**src/rtl/secded_shift_reg.sv**
```systemverilog
// secded_shift_reg: universal shift register whose storage is protected per
// 4-bit block by an extended Hamming (8,4) SECDED code, with an on-demand
// background scrubber that repairs correctable blocks in place.
// Optional feature macro: SECDED_ERR_CNT_EN (saturating corrected-error counter).
module secded_shift_reg #(
    parameter int WIDTH = 16,
    parameter int CNT_W = 8
) (
    input  logic             clk,
    input  logic             rst,
    input  logic             enable,
    input  logic [1:0]       mode,
    input  logic             load,
    input  logic             serial_in,
    input  logic [WIDTH-1:0] parallel_in,
    input  logic             scrub_req,
    input  logic             ue_clr,
    output logic             serial_out,
    output logic [WIDTH-1:0] parallel_out,
    output logic             busy,
    output logic             ce_pulse,
    output logic             ue_flag,
    output logic [CNT_W-1:0] ce_count
);

    localparam int NB = WIDTH / 4;
    localparam int IW = (NB > 1) ? $clog2(NB) : 1;

    typedef enum logic [1:0] {
        S_IDLE  = 2'd0,
        S_SCAN  = 2'd1,
        S_WRITE = 2'd2
    } state_t;

    // Check nibble layout per block: {p3, p2, p1, p0}
    function automatic logic [3:0] f_chk(input logic [3:0] d);
        logic p1, p2, p3, p0;
        p1 = d[0] ^ d[2] ^ d[3];
        p2 = d[0] ^ d[1] ^ d[3];
        p3 = d[0] ^ d[1] ^ d[2];
        p0 = (^d) ^ p1 ^ p2 ^ p3;
        return {p3, p2, p1, p0};
    endfunction

    logic [WIDTH-1:0] r_data;
    logic [WIDTH-1:0] r_chk;
    state_t           r_state;
    state_t           w_state_nxt;
    logic [IW-1:0]    r_idx;
    logic [IW-1:0]    w_idx_nxt;
    logic             r_ue_flag;

    logic [WIDTH-1:0] w_view;
    logic [WIDTH-1:0] w_vchk;
    logic [NB-1:0]    w_ce;
    logic [NB-1:0]    w_ue;
    logic [WIDTH-1:0] w_next;
    logic [WIDTH-1:0] w_next_chk;
    logic             w_idx_last;
    logic             w_wr_en;
    logic             w_ue_set;

    // Decode every block: syndrome, overall parity, class and corrected bits
    always_comb begin
        w_view = '0;
        w_vchk = '0;
        w_ce   = '0;
        w_ue   = '0;
        for (int unsigned b = 0; b < NB; b++) begin
            logic [3:0] d;
            logic [3:0] c;
            logic [2:0] s;
            logic       o;
            d = r_data[4*b +: 4];
            c = r_chk[4*b +: 4];
            s = {c[3] ^ d[2] ^ d[1] ^ d[0],
                 c[2] ^ d[3] ^ d[1] ^ d[0],
                 c[1] ^ d[3] ^ d[2] ^ d[0]};
            o = ^{c, d};
            w_ce[b] = o;
            w_ue[b] = ~o & (s != 3'b000);
            if (o) begin
                case (s)
                    3'b101:  d[2] = ~d[2];
                    3'b111:  d[0] = ~d[0];
                    3'b011:  d[3] = ~d[3];
                    3'b110:  d[1] = ~d[1];
                    3'b001:  c[1] = ~c[1];
                    3'b010:  c[2] = ~c[2];
                    3'b100:  c[3] = ~c[3];
                    default: c[0] = ~c[0];
                endcase
            end
            w_view[4*b +: 4] = d;
            w_vchk[4*b +: 4] = c;
        end
    end

    // Next stored word for an enabled cycle, with freshly encoded check bits
    always_comb begin
        case (mode)
            2'b00:   w_next = {serial_in, w_view[WIDTH-1:1]};
            2'b01:   w_next = {w_view[WIDTH-2:0], serial_in};
            2'b10:   w_next = load ? parallel_in : {1'b0, w_view[WIDTH-1:1]};
            default: w_next = load ? parallel_in : w_view;
        endcase
        w_next_chk = '0;
        for (int unsigned b = 0; b < NB; b++) begin
            w_next_chk[4*b +: 4] = f_chk(w_next[4*b +: 4]);
        end
    end

    assign w_idx_last = (r_idx == IW'(NB - 1));

    // Scrub FSM state and block index register
    always_ff @(posedge clk or negedge rst) begin
        if (!rst) begin
            r_state <= S_IDLE;
            r_idx   <= '0;
        end else begin
            r_state <= w_state_nxt;
            r_idx   <= w_idx_nxt;
        end
    end

    // Scrub FSM next state: any enabled cycle aborts a pass back to IDLE
    always_comb begin
        w_state_nxt = r_state;
        w_idx_nxt   = r_idx;
        if (enable) begin
            w_state_nxt = S_IDLE;
            w_idx_nxt   = '0;
        end else begin
            case (r_state)
                S_IDLE: begin
                    if (scrub_req) begin
                        w_state_nxt = S_SCAN;
                        w_idx_nxt   = '0;
                    end
                end
                S_SCAN, S_WRITE: begin
                    if (r_state == S_SCAN && w_ce[r_idx]) begin
                        w_state_nxt = S_WRITE;
                    end else if (w_idx_last) begin
                        w_state_nxt = S_IDLE;
                        w_idx_nxt   = '0;
                    end else begin
                        w_state_nxt = S_SCAN;
                        w_idx_nxt   = r_idx + IW'(1);
                    end
                end
                default: begin
                    w_state_nxt = S_IDLE;
                    w_idx_nxt   = '0;
                end
            endcase
        end
    end

    // Scrub FSM outputs: busy, write strobe, error event strobes
    always_comb begin
        busy     = (r_state != S_IDLE);
        w_wr_en  = (r_state == S_WRITE) && !enable;
        ce_pulse = enable ? (|w_ce) : (r_state == S_WRITE);
        w_ue_set = enable ? (|w_ue) : ((r_state == S_SCAN) && w_ue[r_idx]);
    end

    // Storage: enabled shift/load wins over a pending scrub write
    always_ff @(posedge clk or negedge rst) begin
        if (!rst) begin
            r_data <= '0;
            r_chk  <= '0;
        end else if (enable) begin
            r_data <= w_next;
            r_chk  <= w_next_chk;
        end else if (w_wr_en) begin
            r_data[{r_idx, 2'b00} +: 4] <= w_view[{r_idx, 2'b00} +: 4];
            r_chk[{r_idx, 2'b00} +: 4]  <= w_vchk[{r_idx, 2'b00} +: 4];
        end
    end

    // Sticky uncorrectable flag; a new set beats a simultaneous clear
    always_ff @(posedge clk or negedge rst) begin
        if (!rst) begin
            r_ue_flag <= 1'b0;
        end else if (w_ue_set) begin
            r_ue_flag <= 1'b1;
        end else if (ue_clr) begin
            r_ue_flag <= 1'b0;
        end
    end

    assign ue_flag      = r_ue_flag;
    assign parallel_out = w_view;
    assign serial_out   = mode[0] ? w_view[WIDTH-1] : w_view[0];

`ifdef SECDED_ERR_CNT_EN
    logic [CNT_W-1:0] r_ce_count;

    // Saturating count of corrected-error events
    always_ff @(posedge clk or negedge rst) begin
        if (!rst) begin
            r_ce_count <= '0;
        end else if (ce_pulse && (r_ce_count != '1)) begin
            r_ce_count <= r_ce_count + CNT_W'(1);
        end
    end

    assign ce_count = r_ce_count;
`else
    assign ce_count = '0;
`endif

endmodule

```
**config.mk**
```make
export PLATFORM = ihp-sg13g2
export DESIGN_NAME = secded_shift_reg
export DESIGN_NICKNAME = d
export VERILOG_FILES = /design/src/rtl/secded_shift_reg.sv
export SDC_FILE = /design/constraint.sdc
export NUM_CORES = 1
export LEC_CHECK = 0
export BUFFER_PORTS_ARGS = -buffer_cell sg13g2_buf_4
export CORE_ASPECT_RATIO = 0.9
export CORE_MARGIN = 30
export CORE_UTILIZATION = 39
export CTS_CLUSTER_SIZE = 7
export DETAILED_ROUTE_END_ITERATION = 7
export PLACE_DENSITY = 0.56
export REMOVE_ABC_BUFFERS = 1
export SLEW_MARGIN = 15
export SYNTH_ARGS = -nofsm -noshare
export SYNTH_HDL_FRONTEND = slang
export SYNTH_SLANG_ARGS = --single-unit
```
**constraint.sdc**
```tcl
create_clock -name clk -period 4.2 [get_ports clk]
set_input_delay 0.42 -clock clk [delete_from_list [all_inputs] [get_ports clk]]
set_output_delay 0.42 -clock clk [all_outputs]
set_load 0.1 [all_outputs]
```
**ihp-sg13g2_excerpts/config.mk**
```make
# Excerpt of ihp-sg13g2/config.mk
# A value set with ?= is a default, which the design's own settings replace.
export DONT_USE_CELLS += \
sg13g2_lgcp_1 \
sg13g2_sighold \
sg13g2_slgcp_1 \
sg13g2_dfrbp_2
export IO_PLACER_V ?= Metal2
export IO_PLACER_H ?= Metal3
export MIN_ROUTING_LAYER    ?= Metal2
export MAX_ROUTING_LAYER    ?= Metal5
```
**ihp-sg13g2_excerpts/tech.lef**
```lef
# Excerpt of ihp-sg13g2/lef/sg13g2_tech.lef
LAYER Metal2
  TYPE ROUTING ;
  DIRECTION VERTICAL ;
  PITCH 0.48 ;
  WIDTH 0.20 ;
END Metal2
LAYER Metal3
  TYPE ROUTING ;
  DIRECTION HORIZONTAL ;
  PITCH 0.42 ;
  WIDTH 0.20 ;
END Metal3
LAYER Metal4
  TYPE ROUTING ;
  DIRECTION VERTICAL ;
  PITCH 0.48 ;
  WIDTH 0.20 ;
END Metal4
LAYER Metal5
  TYPE ROUTING ;
  DIRECTION HORIZONTAL ;
  PITCH 0.42 ;
  WIDTH 0.20 ;
END Metal5
# Excerpt of ihp-sg13g2/lef/sg13g2_stdcell.lef
SITE CoreSite
  CLASS CORE ;
  SIZE 0.48 BY 3.78 ;
END CoreSite
```
**ihp-sg13g2_excerpts/setRC.tcl**
```tcl
# Excerpt of ihp-sg13g2/setRC.tcl
# kohm/um and pF/um, for estimates until the routed wires are extracted.
set_layer_rc -layer Metal2 -resistance 2.53519E-03 -capacitance 1.69121E-04
set_layer_rc -layer Metal3 -resistance 1.54329E-03 -capacitance 1.82832E-04
set_layer_rc -layer Metal4 -resistance 6.31424E-04 -capacitance 1.66454E-04
set_layer_rc -layer Metal5 -resistance 6.84051E-04 -capacitance 8.57431E-05
set_wire_rc -signal -resistance 2.07259E-03 -capacitance 1.73072E-04
set_wire_rc -clock -resistance 2.48603E-03 -capacitance 1.44812E-04
```
**ihp-sg13g2_excerpts/cells.lib**
```liberty
/* Parts of the Liberty data used for synthesis and timing (excerpt, values as in the source). It
   holds, for a selection of cell families, the type with the most instances after synthesis of run
   1. It also covers part of the worst setup path after synthesis of run 1. Some of that path's arcs
   have their delay table, with only the index points near the path's slews and loads. Of an arc's
   conditions, only those that set its delay on the path are kept. Everything else is left out. */
/* ihp-sg13g2/lib/sg13g2_stdcell_typ_1p20V_25C.lib */
library (sg13g2_stdcell_typ_1p20V_25C) {
  delay_model : table_lookup;
  capacitive_load_unit (1,pf);
  leakage_power_unit : "1pW";
  time_unit : "1ns";
  voltage_unit : "1V";
  nom_temperature : 25;
  nom_voltage : 1.2;
  operating_conditions (sg13g2_stdcell_typ_1p20V_25C) {
    process : 1;
    temperature : 25;
    voltage : 1.2;
  }
  lu_table_template (TIMING_DELAY_7x7ds1) {
    variable_1 : input_net_transition;
    variable_2 : total_output_net_capacitance;
  }
  cell (sg13g2_and4_1) {
    area : 14.5152;
    pin (X) {
      direction : "output";
      function : "(A*B*C*D)";
      max_capacitance : 0.3;
      timing () {
        related_pin : "C";
        timing_sense : positive_unate;
        timing_type : combinational;
        cell_rise (TIMING_DELAY_7x7ds1) {
          index_1 ("0.0186, 0.0966");
          index_2 ("0.001, 0.0234, 0.039");
          values ( \
            "0.135677, 0.218892, 0.264012", \
            "0.163985, 0.247489, 0.292928" \
          );
        }
      }
    }
    pin (A) {
      direction : "input";
      capacitance : 0.00236977;
    }
    pin (B) {
      direction : "input";
      capacitance : 0.00249579;
    }
    pin (C) {
      direction : "input";
      capacitance : 0.00249119;
    }
    pin (D) {
      direction : "input";
      capacitance : 0.00249915;
    }
  }
  cell (sg13g2_buf_1) {
    area : 7.2576;
    cell_leakage_power : 110.317;
    pin (X) {
      direction : "output";
      function : "A";
      max_capacitance : 0.3;
      timing () {
        related_pin : "A";
        timing_sense : positive_unate;
        timing_type : combinational;
        cell_rise (TIMING_DELAY_7x7ds1) {
          index_1 ("0.0186, 0.0966");
          index_2 ("0.0234, 0.039, 0.0648, 0.108, 0.18");
          values ( \
            "0.115315, 0.158891, 0.230819, 0.350969, 0.551218", \
            "0.149228, 0.192875, 0.26469, 0.385024, 0.585176" \
          );
        }
      }
    }
    pin (A) {
      direction : "input";
      capacitance : 0.00226339;
    }
  }
  cell (sg13g2_nand2_1) {
    area : 7.2576;
    cell_leakage_power : 81.2456;
    pin (Y) {
      direction : "output";
      function : "!(A*B)";
      max_capacitance : 0.3;
    }
    pin (A) {
      direction : "input";
      capacitance : 0.00288593;
    }
    pin (B) {
      direction : "input";
      capacitance : 0.00297812;
    }
  }
  cell (sg13g2_o21ai_1) {
    area : 9.072;
    cell_leakage_power : 126.64;
    pin (Y) {
      direction : "output";
      function : "!((A1+A2)*B1)";
      max_capacitance : 0.3;
    }
    pin (A1) {
      direction : "input";
      capacitance : 0.00337155;
    }
    pin (A2) {
      direction : "input";
      capacitance : 0.0033406;
    }
    pin (B1) {
      direction : "input";
      capacitance : 0.00320963;
    }
  }
  cell (sg13g2_or4_1) {
    area : 14.5152;
    pin (X) {
      direction : "output";
      function : "(A+B+C+D)";
      max_capacitance : 0.3;
      timing () {
        related_pin : "B";
        timing_sense : positive_unate;
        timing_type : combinational;
        cell_rise (TIMING_DELAY_7x7ds1) {
          index_1 ("0.174, 0.3294");
          index_2 ("0.001, 0.0234");
          values ( \
            "0.13646, 0.206272", \
            "0.177688, 0.250115" \
          );
        }
      }
    }
    pin (A) {
      direction : "input";
      capacitance : 0.00258785;
    }
    pin (B) {
      direction : "input";
      capacitance : 0.00249715;
    }
    pin (C) {
      direction : "input";
      capacitance : 0.00246439;
    }
    pin (D) {
      direction : "input";
      capacitance : 0.00238229;
    }
  }
  cell (sg13g2_xnor2_1) {
    area : 14.5152;
    cell_leakage_power : 194.767;
    pin (Y) {
      direction : "output";
      function : "!(A^B)";
      max_capacitance : 0.3;
      timing () {
        related_pin : "B";
        timing_sense : positive_unate;
        timing_type : combinational;
        when : "A";
        cell_rise (TIMING_DELAY_7x7ds1) {
          index_1 ("0.0186, 0.0966, 0.174");
          index_2 ("0.001, 0.0234, 0.039");
          values ( \
            "0.0680719, 0.134896, 0.177704", \
            "0.100331, 0.168662, 0.211868", \
            "0.121679, 0.190904, 0.234317" \
          );
        }
      }
      timing () {
        related_pin : "B";
        timing_sense : non_unate;
        timing_type : combinational;
        cell_rise (TIMING_DELAY_7x7ds1) {
          index_1 ("0.0186, 0.0966, 0.174");
          index_2 ("0.001, 0.0234, 0.039, 0.0648");
          values ( \
            "0.04714, 0.18021, 0.270233, 0.418857", \
            "0.0754391, 0.216223, 0.306536, 0.455278", \
            "0.0931871, 0.250497, 0.341779, 0.490536" \
          );
        }
      }
    }
    pin (A) {
      direction : "input";
      capacitance : 0.00562179;
    }
    pin (B) {
      direction : "input";
      capacitance : 0.00508831;
    }
  }
}
```
**Use of the excerpt's cells after synthesis of run 1**

Cells by type:

| cell | count | area of all instances (um2) |
|---|---|---|
| xnor2_1 | 78 | 1,132.2 |
| buf_1 | 65 | 471.7 |
| nand2_1 | 65 | 471.7 |
| o21ai_1 | 61 | 553.4 |
| and4_1 | 2 | 29.0 |
| or4_1 | 2 | 29.0 |
| types not in the excerpt (24) | 420 | 5,946.7 |
| total | 693 | 8,633.8 |

**Worst setup path after synthesis of run 1, arc by arc**

No wires, ideal clock.

- Path type: flip-flop to output port
- Launch clock arrival: 0.0000 ns

Arcs:

| cell | timing arc | transitions | input slew (ns) | fanout | load (pF) | cell delay (ns) |
|---|---|---|---|---|---|---|
| dfrbpq_1 | CLK->Q | rise->rise | 0.0000 | 1 | 0.0023 | 0.1511 |
| buf_1 | A->X | rise->rise | 0.0221 | 6 | 0.0292 | 0.1332 |
| xnor2_1 | B->Y | rise->rise | 0.1272 | 2 | 0.0108 | 0.1467 |
| xnor2_1 | B->Y | rise->rise | 0.1310 | 2 | 0.0075 | 0.1296 |
| xnor2_1 | B->Y | rise->rise | 0.1070 | 7 | 0.0255 | 0.2331 |
| or4_1 | B->X | rise->rise | 0.2426 | 1 | 0.0025 | 0.1595 |
| and4_1 | C->X | rise->rise | 0.0304 | 1 | 0.0023 | 0.1448 |
| buf_1 | A->X | rise->rise | 0.0366 | 4 | 0.1088 | 0.3611 |
| mux2_1 | A0->X | rise->rise | 0.4484 | 1 | 0.1000 | 0.4768 |

- Data arrival time: 1.9358 ns
- Required time: 3.7800 ns
- Slack: 1.8442 ns

==> results of run 1 <==
[cell families after synthesis]
group                     synth area share, %
and+or+nand+nor                          27.2
AOI/OAI and AO/OA                        17.8
xor gates and xnor gates                 19.0
buffers and inverters                    7.25
DFF                                      21.0
muxes                                    7.65
other                                  0.0841
[cell usage in the layout, fill, tap and decap left out, types with 16 or more instances in the layout]
| cell | count |
|---|---|
| inv_1 | 25 |
| o21ai_1 | 61 |
| and2_1 | 17 |
| a22oi_1 | 25 |
| dfrbpq_1 | 37 |
| mux2_1 | 28 |
| buf_1 | 42 |
| xnor2_1 | 78 |
| buf_4 | 44 |
| nand2_1 | 65 |
| xor2_1 | 35 |
| a221oi_1 | 23 |
| nor2b_1 | 23 |
| a21oi_1 | 32 |
| nand3_1 | 39 |
| nor3_1 | 16 |
| nor2_1 | 57 |
[through the flow]
stage / hold slack (ns) / cells / setup WS (ns) / instance area, um^2 / util, %
floorplan: 0.347 / 632 / 1.50 / 8190 / -
CTS: 0.377 / 730 / 1.81 / 9360 / 42.8
global route: 0.400 / 730 / 1.59 / 9360 / 42.8
detailed placement: 0.367 / 718 / 1.82 / 9130 / 41.7
finish: 0.376 / 730 / 1.83 / 9360 / 42.8
global placement: 0.365 / 718 / 1.81 / 9130 / 41.7
[routing by layer]
metal	vias up	global-route usage, %	share of wire, %
Metal1	2475	-	-
Metal2	2248	15.1	50
Metal3	111	10.5	47
Metal4	0	0.0715	3.1
Metal5	-	0	0
[flip-flops by register name (all words and copies together), names as in the netlist]
name     count
r_chk       16
r_state      2
ue_flag      1
r_idx        2
r_data      16
[critical path, cell delays in order, from the launching register on]
cell,delay [ns]
dfrbpq_1,0.25
xnor2_1,0.24
xnor2_1,0.27
xnor2_1,0.25
nand3_1,0.18
a22oi_1,0.21
inv_2,0.06
a221oi_1,0.29
xor2_1,0.26
xnor2_1,0.14
a21oi_1,0.09
[worst min path at each step]
stage,startpoint,to,slack [ns],cells past startpoint
2_1_floorplan,r_chk[9],r_chk[9],0.35,3
3_3_place_gp,r_chk[9],r_chk[9],0.37,3
3_5_place_dp,r_chk[9],r_chk[9],0.37,3
4_1_cts,r_chk[4],r_chk[4],0.38,3
5_1_grt,enable,r_state[0],0.40,2
6_report,r_chk[9],r_chk[9],0.38,3
[cell type report]
class	count	area share (%)
Tie cell	8	0.620
Inverter	23	1.36
Clock inverter	3	0.174
Clock buffer	9	2.27
Sequential cell	37	19.4
Timing Repair Buffer	86	10.1
Multi-Input combinational cell	564	66.1
==> out/qor.yml, run 1 <==
status: "finished clean"
synth_area_um2: 8630
hpwl_mm: 17.0
ctsResizeCount: 0
cts_tree: "done"
clockBufferDepth: 2
cp.arrival_ns: 2.42
clk_latency_ns: 0.18
top_level_ports: 53
cts_num_sinks: 37
finalSetupViolCount: 0
max_cap_viol_count: 0
hold_viol: 0
startpoint: "r_chk[5]"
overflow: 0
ff_latch_area_um2: 1810
wl_metal3_mm: 9.68
setup_tns_ns: 0
final_antenna_net_count: 0
drive_above_1_share_pct: 7.40
synth_cell_types: 30
via_count: 4834
die_y_um: 201
grt_start_max_net_pins: 9
grtUsageTotal_pct: 6.27
fmax_mhz: 422
yosys_warnings: 1
endpoint: "r_chk[5]"
synth.most_common_cell: "xnor2_1"
slew-limit-headroom_pct: 84.0
synth.area.top_cells: "dfrbpq_1 (21%), xnor2_1 (13%), o21ai_1 (6.4%)"
clkTransAtPathRegs_ns: 0.03
nWellTaps: 0
drv_fanout: 0
layout.nets: 754
cts_max_level: 3
drc_errors: 0
num_rows: 37
detail_route.wirelength_mm: 20.6
synth_ff_type: "dfrbpq_1"
r2r_end: "r_chk[5]"
wl_metal2_mm: 10.3
synth_area_leader_cell: "dfrbpq_1"
required_ns: 4.25
yosys-top-cells-count: "xnor2_1 (78), buf_1 (65), nand2_1 (65)"
skew_ns: 0.00551
post_drt_wl_per_cell_um: 28.2
fin_crit_sh_pct: 56.4
crit_fanout: 5
drtIter0Drc: 366
synth-seq-area-share_pct: 21.0
worst_pin_slew_ns: 0.400
synth_top_area_share_pct: 21.0
dieArea_um2: 43600
worst_setup_path_start_kind: "register"
dr_wl_metal4_um: 629
syn_to_final_growth_pct: 8.38
die_w_um: 217
start_util_pct: 39.5
grt_pass1_vias: 4832
cts_buffers: 9
r2r_cells: 10
dr.pass1.iters: 4
hold_class: "reg2reg"
rsz0062_at_grt: "no"
io_buffers: 44
grt_pass1_wl_mm: 31.9
num_antenna_cells: 0
clockRootBuffer: "buf_8"
antenna_found_initial: 0
multi_input_area_um2: 6190
core-area_um2: 21900
avgSynthCellArea_um2: 12.5
slew_viol_final: 0
r2r_setup_slack_ns: 1.83
post-route-min-period_ns: 2.37
ys_ff_latch: 37
critPathCaptureType: "register"
cts_hold_buf: 0
postSynthCellCount: 693
timing.setup.critical_path_class: "reg2reg"
viasPerCell: 6.62
gp_congestion: 0.525
r2r-start: "r_chk[5]"
cts_setup_buffers: 0
fillCellCount: 1419
Power of run 1 is not shown: default switching activity piles up to over one toggle a cycle in this logic, so the estimate is an artifact.
==> inputs of run 2 (changes only) <==
Clock period 4.2 ns to 2.3 ns, I/O delays scaled along.
==> run 2 against run 1 <==
Global-route usage up 0.14 points. Flip-flop and latch count unchanged. First-iteration DRC count down 19%. Wire length up 4.4%. Critical path depth down 2. Setup slack worse by 1.6 ns. Largest cell class unchanged.
==> out/qor.yml, run 2 (same netlist as run 1, synthesis figures left out) <==
status: "finished clean"  # unchanged
cpPeakStageDelay_ns: 0.27  # was 0.29 ns
start_util_pct: 39.5  # unchanged
drtIter0Drc: 295  # was 366
worst_path_max_delay_cell: "xnor2_1"  # was a221oi_1
top_level_ports: 53  # unchanged
nWellTaps: 0  # unchanged
crit_top_cell: "xnor2_1"  # unchanged
num_antenna_cells: 0  # unchanged
hold_class: "in2reg"  # was reg2reg
dp_cells: 738  # was 718
final_cell_mix: "xnor2_1 (78), buf_1 (66), nand2_1 (65), o21ai_1 (61), nor2_1 (57)"  # was xnor2_1 (78), nand2_1 (65), o21ai_1 (61), nor2_1 (57), buf_4 (44)
cts_setup_buffers: 0  # unchanged
core-area_um2: 21900  # unchanged
worst_pin_slew_ns: 0.356  # was 0.400 ns
r2r-start: "r_chk[5]"  # unchanged
cts_tree: "done"  # unchanged
grt_pass1_vias: 4852  # was 4832
slew-limit-headroom_pct: 85.8  # was 84.0%
layout.nets: 780  # was 754
final_antenna_net_count: 0  # unchanged
max_cap_viol_count: 0  # unchanged
clkTransAtPathRegs_ns: 0.03  # about the same
worst-path-stages: 8  # was 10
via_count: 4936  # was 4834
grtUsageTotal_pct: 6.41  # was 6.27%
endpoint: "ce_pulse"  # was r_chk[5]
worst_setup_path_start_kind: "register"  # unchanged
reg.largest.list: "r_chk x16, r_data x16"  # unchanged
viasPerCell: 6.53  # was 6.62
layout.cells.non_filler: 756  # was 730
grt_start_max_net_pins: 9  # unchanged
die_y_um: 201  # unchanged
finalSetupViolCount: 0  # unchanged
hpwl_mm: 17.8  # was 17.0 mm
r2r_cells: 10  # unchanged
r2r_setup_slack_ns: 0.22  # was 1.83 ns
finalInstanceArea_um2: 9550  # was 9360 um^2
drive_above_1_share_pct: 7.41  # was 7.40%
dieArea_um2: 43600  # unchanged
cts_max_level: 3  # unchanged
finalWorstSetupSlack_ns: 0.203  # was 1.83 ns
dr.pass1.iters: 4  # unchanged
clk_latency_ns: 0.17  # was 0.18 ns
fmax_mhz: 477
startpoint: "r_chk[12]"  # was r_chk[5]
cts_hold_buf: 0  # unchanged
clockRootBuffer: "buf_8"  # unchanged
ctsResizeCount: 0  # unchanged
fillCellCount: 1401  # was 1419
antenna_found_initial: 0  # unchanged
overflow: 0  # unchanged
final_common_cell: "xnor2_1"  # unchanged
gp_congestion: 0.531  # was 0.525
timing.setup.critical_path_class: "reg2out"  # was reg2reg
post_drt_wl_per_cell_um: 28.4  # was 28.2 um
crit_fanout: 7  # was 5
detail_route.wirelength_mm: 21.5  # was 20.6 mm
post-place-ws_ns: 0.0550  # was 1.82 ns
num_rows: 37  # unchanged
skew_ns: 0.00519  # was 0.00551 ns
r2r_end: "r_chk[10]"  # was r_chk[5]
required_ns: 2.07  # was 4.25 ns
hold_ws_ns: 0.233  # was 0.376 ns
post-route-min-period_ns: 2.10
cts_buffers: 9  # unchanged
crit_family: "XOR/XNOR gates"  # unchanged
grt_pass1_wl_mm: 32.6  # was 31.9 mm
drv_fanout: 0  # unchanged
drc_errors: 0  # unchanged
fin_crit_sh_pct: 91.2
cp.arrival_ns: 1.87  # was 2.42 ns
cp_num_buf_inv: 2  # was 1
io_buffers: 44  # unchanged
syn_to_final_growth_pct: 10.6  # was 8.38%
crit_chain: "xnor2_1, xnor2_1, xnor2_1, buf_1, xor2_1, nor4_1, o21ai_1, buf_4"  # was xnor2_1, xnor2_1, xnor2_1, nand3_1, a22oi_1, inv_2, a221oi_1, xor2_1, xnor2_1, a21oi_1
critPathCaptureType: "output port"  # was register
hold_viol: 0  # unchanged
clockBufferDepth: 2  # unchanged
cts_num_sinks: 37  # unchanged
die_w_um: 217  # unchanged
slew_viol_final: 0  # unchanged
placed_area_um2: 9280  # was 9130 um^2
## run 2: cell count changes in the layout (fill, tap and decap cells not counted), sizes merged
cell / delta
buf: +26
## run 2: cell type report
| cell class | instances | area (um^2) | share of cell area (%) |
|---|---|---|---|
| multi-input combinational | 564 | 6190 | 64.8 |
| sequential | 37 | 1810 | 19.0 |
| timing repair buffer | 112 | 1140 | 11.9 |
| clock buffer | 9 | 212 | 2.22 |
| inverter | 23 | 127 | 1.33 |
| tie | 8 | 58.1 | 0.608 |
| clock inverter | 3 | 16.3 | 0.171 |
## run 2: worst min path at each step
| stage | cells past startpoint | slack, ns | end | startpoint |
|---|---|---|---|---|
| floorplan | 1 | 0.29 | r_idx[0] | enable |
| global placement | 3 | 0.38 | r_chk[9] | r_chk[9] |
| detailed placement | 3 | 0.37 | r_chk[9] | r_chk[9] |
| CTS | 2 | 0.22 | r_chk[15] | enable |
| global route | 2 | 0.22 | r_chk[15] | enable |
| finish | 2 | 0.23 | r_chk[15] | enable |
## run 2: through the flow
stage | util (%) | setup TNS [ns]
after detailed placement | 42.4 | 0
after global routing | 43.6 | -0.0247
final | 43.6 | 0
after floorplan | - | -1.21
after CTS | 43.4 | 0
after global placement | 42.4 | 0
## run 2: routing by layer
| layer | global-route usage, % | wire, um |
|---|---|---|
| Metal2 | 15.6 | 11100 |
| Metal3 | 10.6 | 9870 |
| Metal4 | 0 | 529 |
| Metal5 | 0 | 0 |
Power of run 2 is left out for the same reason.
==> inputs of run 3 (changes only) <==
Clock period 2.3 ns to 2.34 ns, I/O delays scaled along.
==> run 3 against run 2 <==
Die area stayed put. Clock-buffer cell count stayed put. Sequential share of layout area is 0.051 points higher. Non-clock buffer count is 4 lower. Global-route usage is 0.15 points lower.
==> out/qor.yml, run 3 (same netlist as run 1, synthesis figures left out) <==
detail_route.wirelength_mm: 21.0  # was 21.5 mm
io_buffers: 44  # unchanged
drc_errors: 0  # unchanged
overflow: 0  # unchanged
slew-limit-headroom_pct: 83.8  # was 85.8%
status: "finished clean"  # unchanged
top_level_ports: 53  # unchanged
grt_start_max_net_pins: 9  # unchanged
hpwl_mm: 17.3  # was 17.8 mm
postLayoutCoreUtil_pct: 43.5  # was 43.6%
layout.nets: 776  # was 780
gp_congestion: 0.530  # was 0.531
antenna_found_initial: 0  # unchanged
hold_viol: 0  # unchanged
post_drt_wl_per_cell_um: 27.9  # was 28.4 um
max_cap_viol_count: 0  # unchanged
hold_class: "in2reg"  # unchanged
via_count: 4961  # was 4936
core-area_um2: 21900  # unchanged
drive_above_1_share_pct: 7.71  # was 7.41%
reg.largest.list: "r_chk x16, r_data x16"  # unchanged
grt_pass1_wl_mm: 32.0  # was 32.6 mm
post-place-ws_ns: 0.115  # was 0.0550 ns
nWellTaps: 0  # unchanged
finalSetupViolCount: 0  # unchanged
dieArea_um2: 43600  # unchanged
drv_fanout: 0  # unchanged
worst_setup_path_start_kind: "register"  # unchanged
timing.setup.critical_path_class: "reg2reg"  # was reg2out
grtUsageTotal_pct: 6.26  # was 6.41%
cp.arrival_ns: 2.19  # was 1.87 ns
dr_wl_metal4_um: 754  # was 529 um
final_common_cell: "xnor2_1"  # unchanged
fmax_mhz: 467
post-route-min-period_ns: 2.14
num_antenna_cells: 0  # unchanged
wl_metal2_mm: 10.6  # was 11.1 mm
clkTransAtPathRegs_ns: 0.03  # about the same
cts_num_sinks: 37  # unchanged
cts_buffers: 9  # unchanged
cts_max_level: 3  # unchanged
syn_to_final_growth_pct: 10.3  # was 10.6%
critPathCaptureType: "register"  # was output port
worst_pin_slew_ns: 0.405  # was 0.356 ns
wl_metal3_mm: 9.69  # was 9.87 mm
clockRootBuffer: "buf_8"  # unchanged
die_w_um: 217  # unchanged
clk_latency_ns: 0.18  # was 0.17 ns
die_y_um: 201  # unchanged
start_util_pct: 39.5  # unchanged
viasPerCell: 6.60  # was 6.53
clockBufferDepth: 2  # unchanged
cts_tree: "done"  # unchanged
slew_viol_final: 0  # unchanged
final_cell_mix: "xnor2_1 (78), nand2_1 (65), o21ai_1 (61), buf_1 (60), nor2_1 (57)"  # was xnor2_1 (78), buf_1 (66), nand2_1 (65), o21ai_1 (61), nor2_1 (57)
num_rows: 37  # unchanged
drtIter0Drc: 321  # was 295
fin_crit_sh_pct: 91.5
required_ns: 2.39  # was 2.07 ns
crit_fanout: 7  # unchanged
dr.pass1.iters: 4  # unchanged
final_antenna_net_count: 0  # unchanged
skew_ns: 0.00361  # was 0.00519 ns
grt_pass1_vias: 4770  # was 4852
cts_hold_buf: 0  # unchanged
finalWorstSetupSlack_ns: 0.198  # was 0.203 ns
-- run 3: cell count changes in the layout (fill, tap and decap cells not counted) --
cell	before	now
buf_2	2	4
buf_1	66	60
-- run 3: repair_timing --
| action | CTS | global route |
|---|---|---|
| endpoints found under the setup margin | 0 | 9 |
| setup buffers | 0 | 10 |
| resized for setup | 0 | 0 |
-- run 3: through the flow --
stage	TNS [ns]	hold WS (ns)	cells	instance area, um^2
floorplan	-0.903	0.290	632	8190
global placement	0	0.379	730	9220
detailed placement	0	0.375	730	9220
CTS	0	0.225	742	9450
global route	-0.0248	0.225	752	9530
finish	0	0.233	752	9530
-- run 3: layout make-up --
class	count	area, um^2
clock inverter	3	16.3
tie	8	58.1
timing repair buffer	108	1110
inverter	23	127
sequential	37	1810
clock buffer	9	212
multi-input combinational	564	6190
fill	1399	12400
-- run 3: final timing paths --
kind,from,end,slack [ns],cells after the start
worst max-delay path,r_chk[6],r_chk[7],0.20,11
worst min-delay path,enable,r_state[0],0.23,2
worst max register to register,r_chk[6],r_chk[7],0.20,11
worst min register to register,r_chk[9],r_chk[9],0.38,3
max in group asynchronous,rst,r_chk[15],1.49,3
min in group asynchronous,rst,r_data[9],0.27,1
-- run 3: layer usage --
layer   vias to the layer above  GRT usage (%)  part of all wire (%)
Metal1                     2518              -                     -
Metal2                     2293           15.4                    50
Metal3                      150           10.3                    46
Metal4                        0              0                   3.6
Metal5                        -              0                     0
-- run 3: worst max-delay path, cell delays in order, from the launching register on --
cell      delay [ns]
dfrbpq_1        0.28
buf_1           0.16
inv_1           0.14
nor3_1          0.13
o21ai_1         0.09
mux4_1          0.20
o21ai_1         0.31
a22oi_1         0.12
nand3_1         0.13
xor2_1          0.19
xor2_1          0.17
a21oi_1         0.08
Power of run 3 is left out for the same reason.
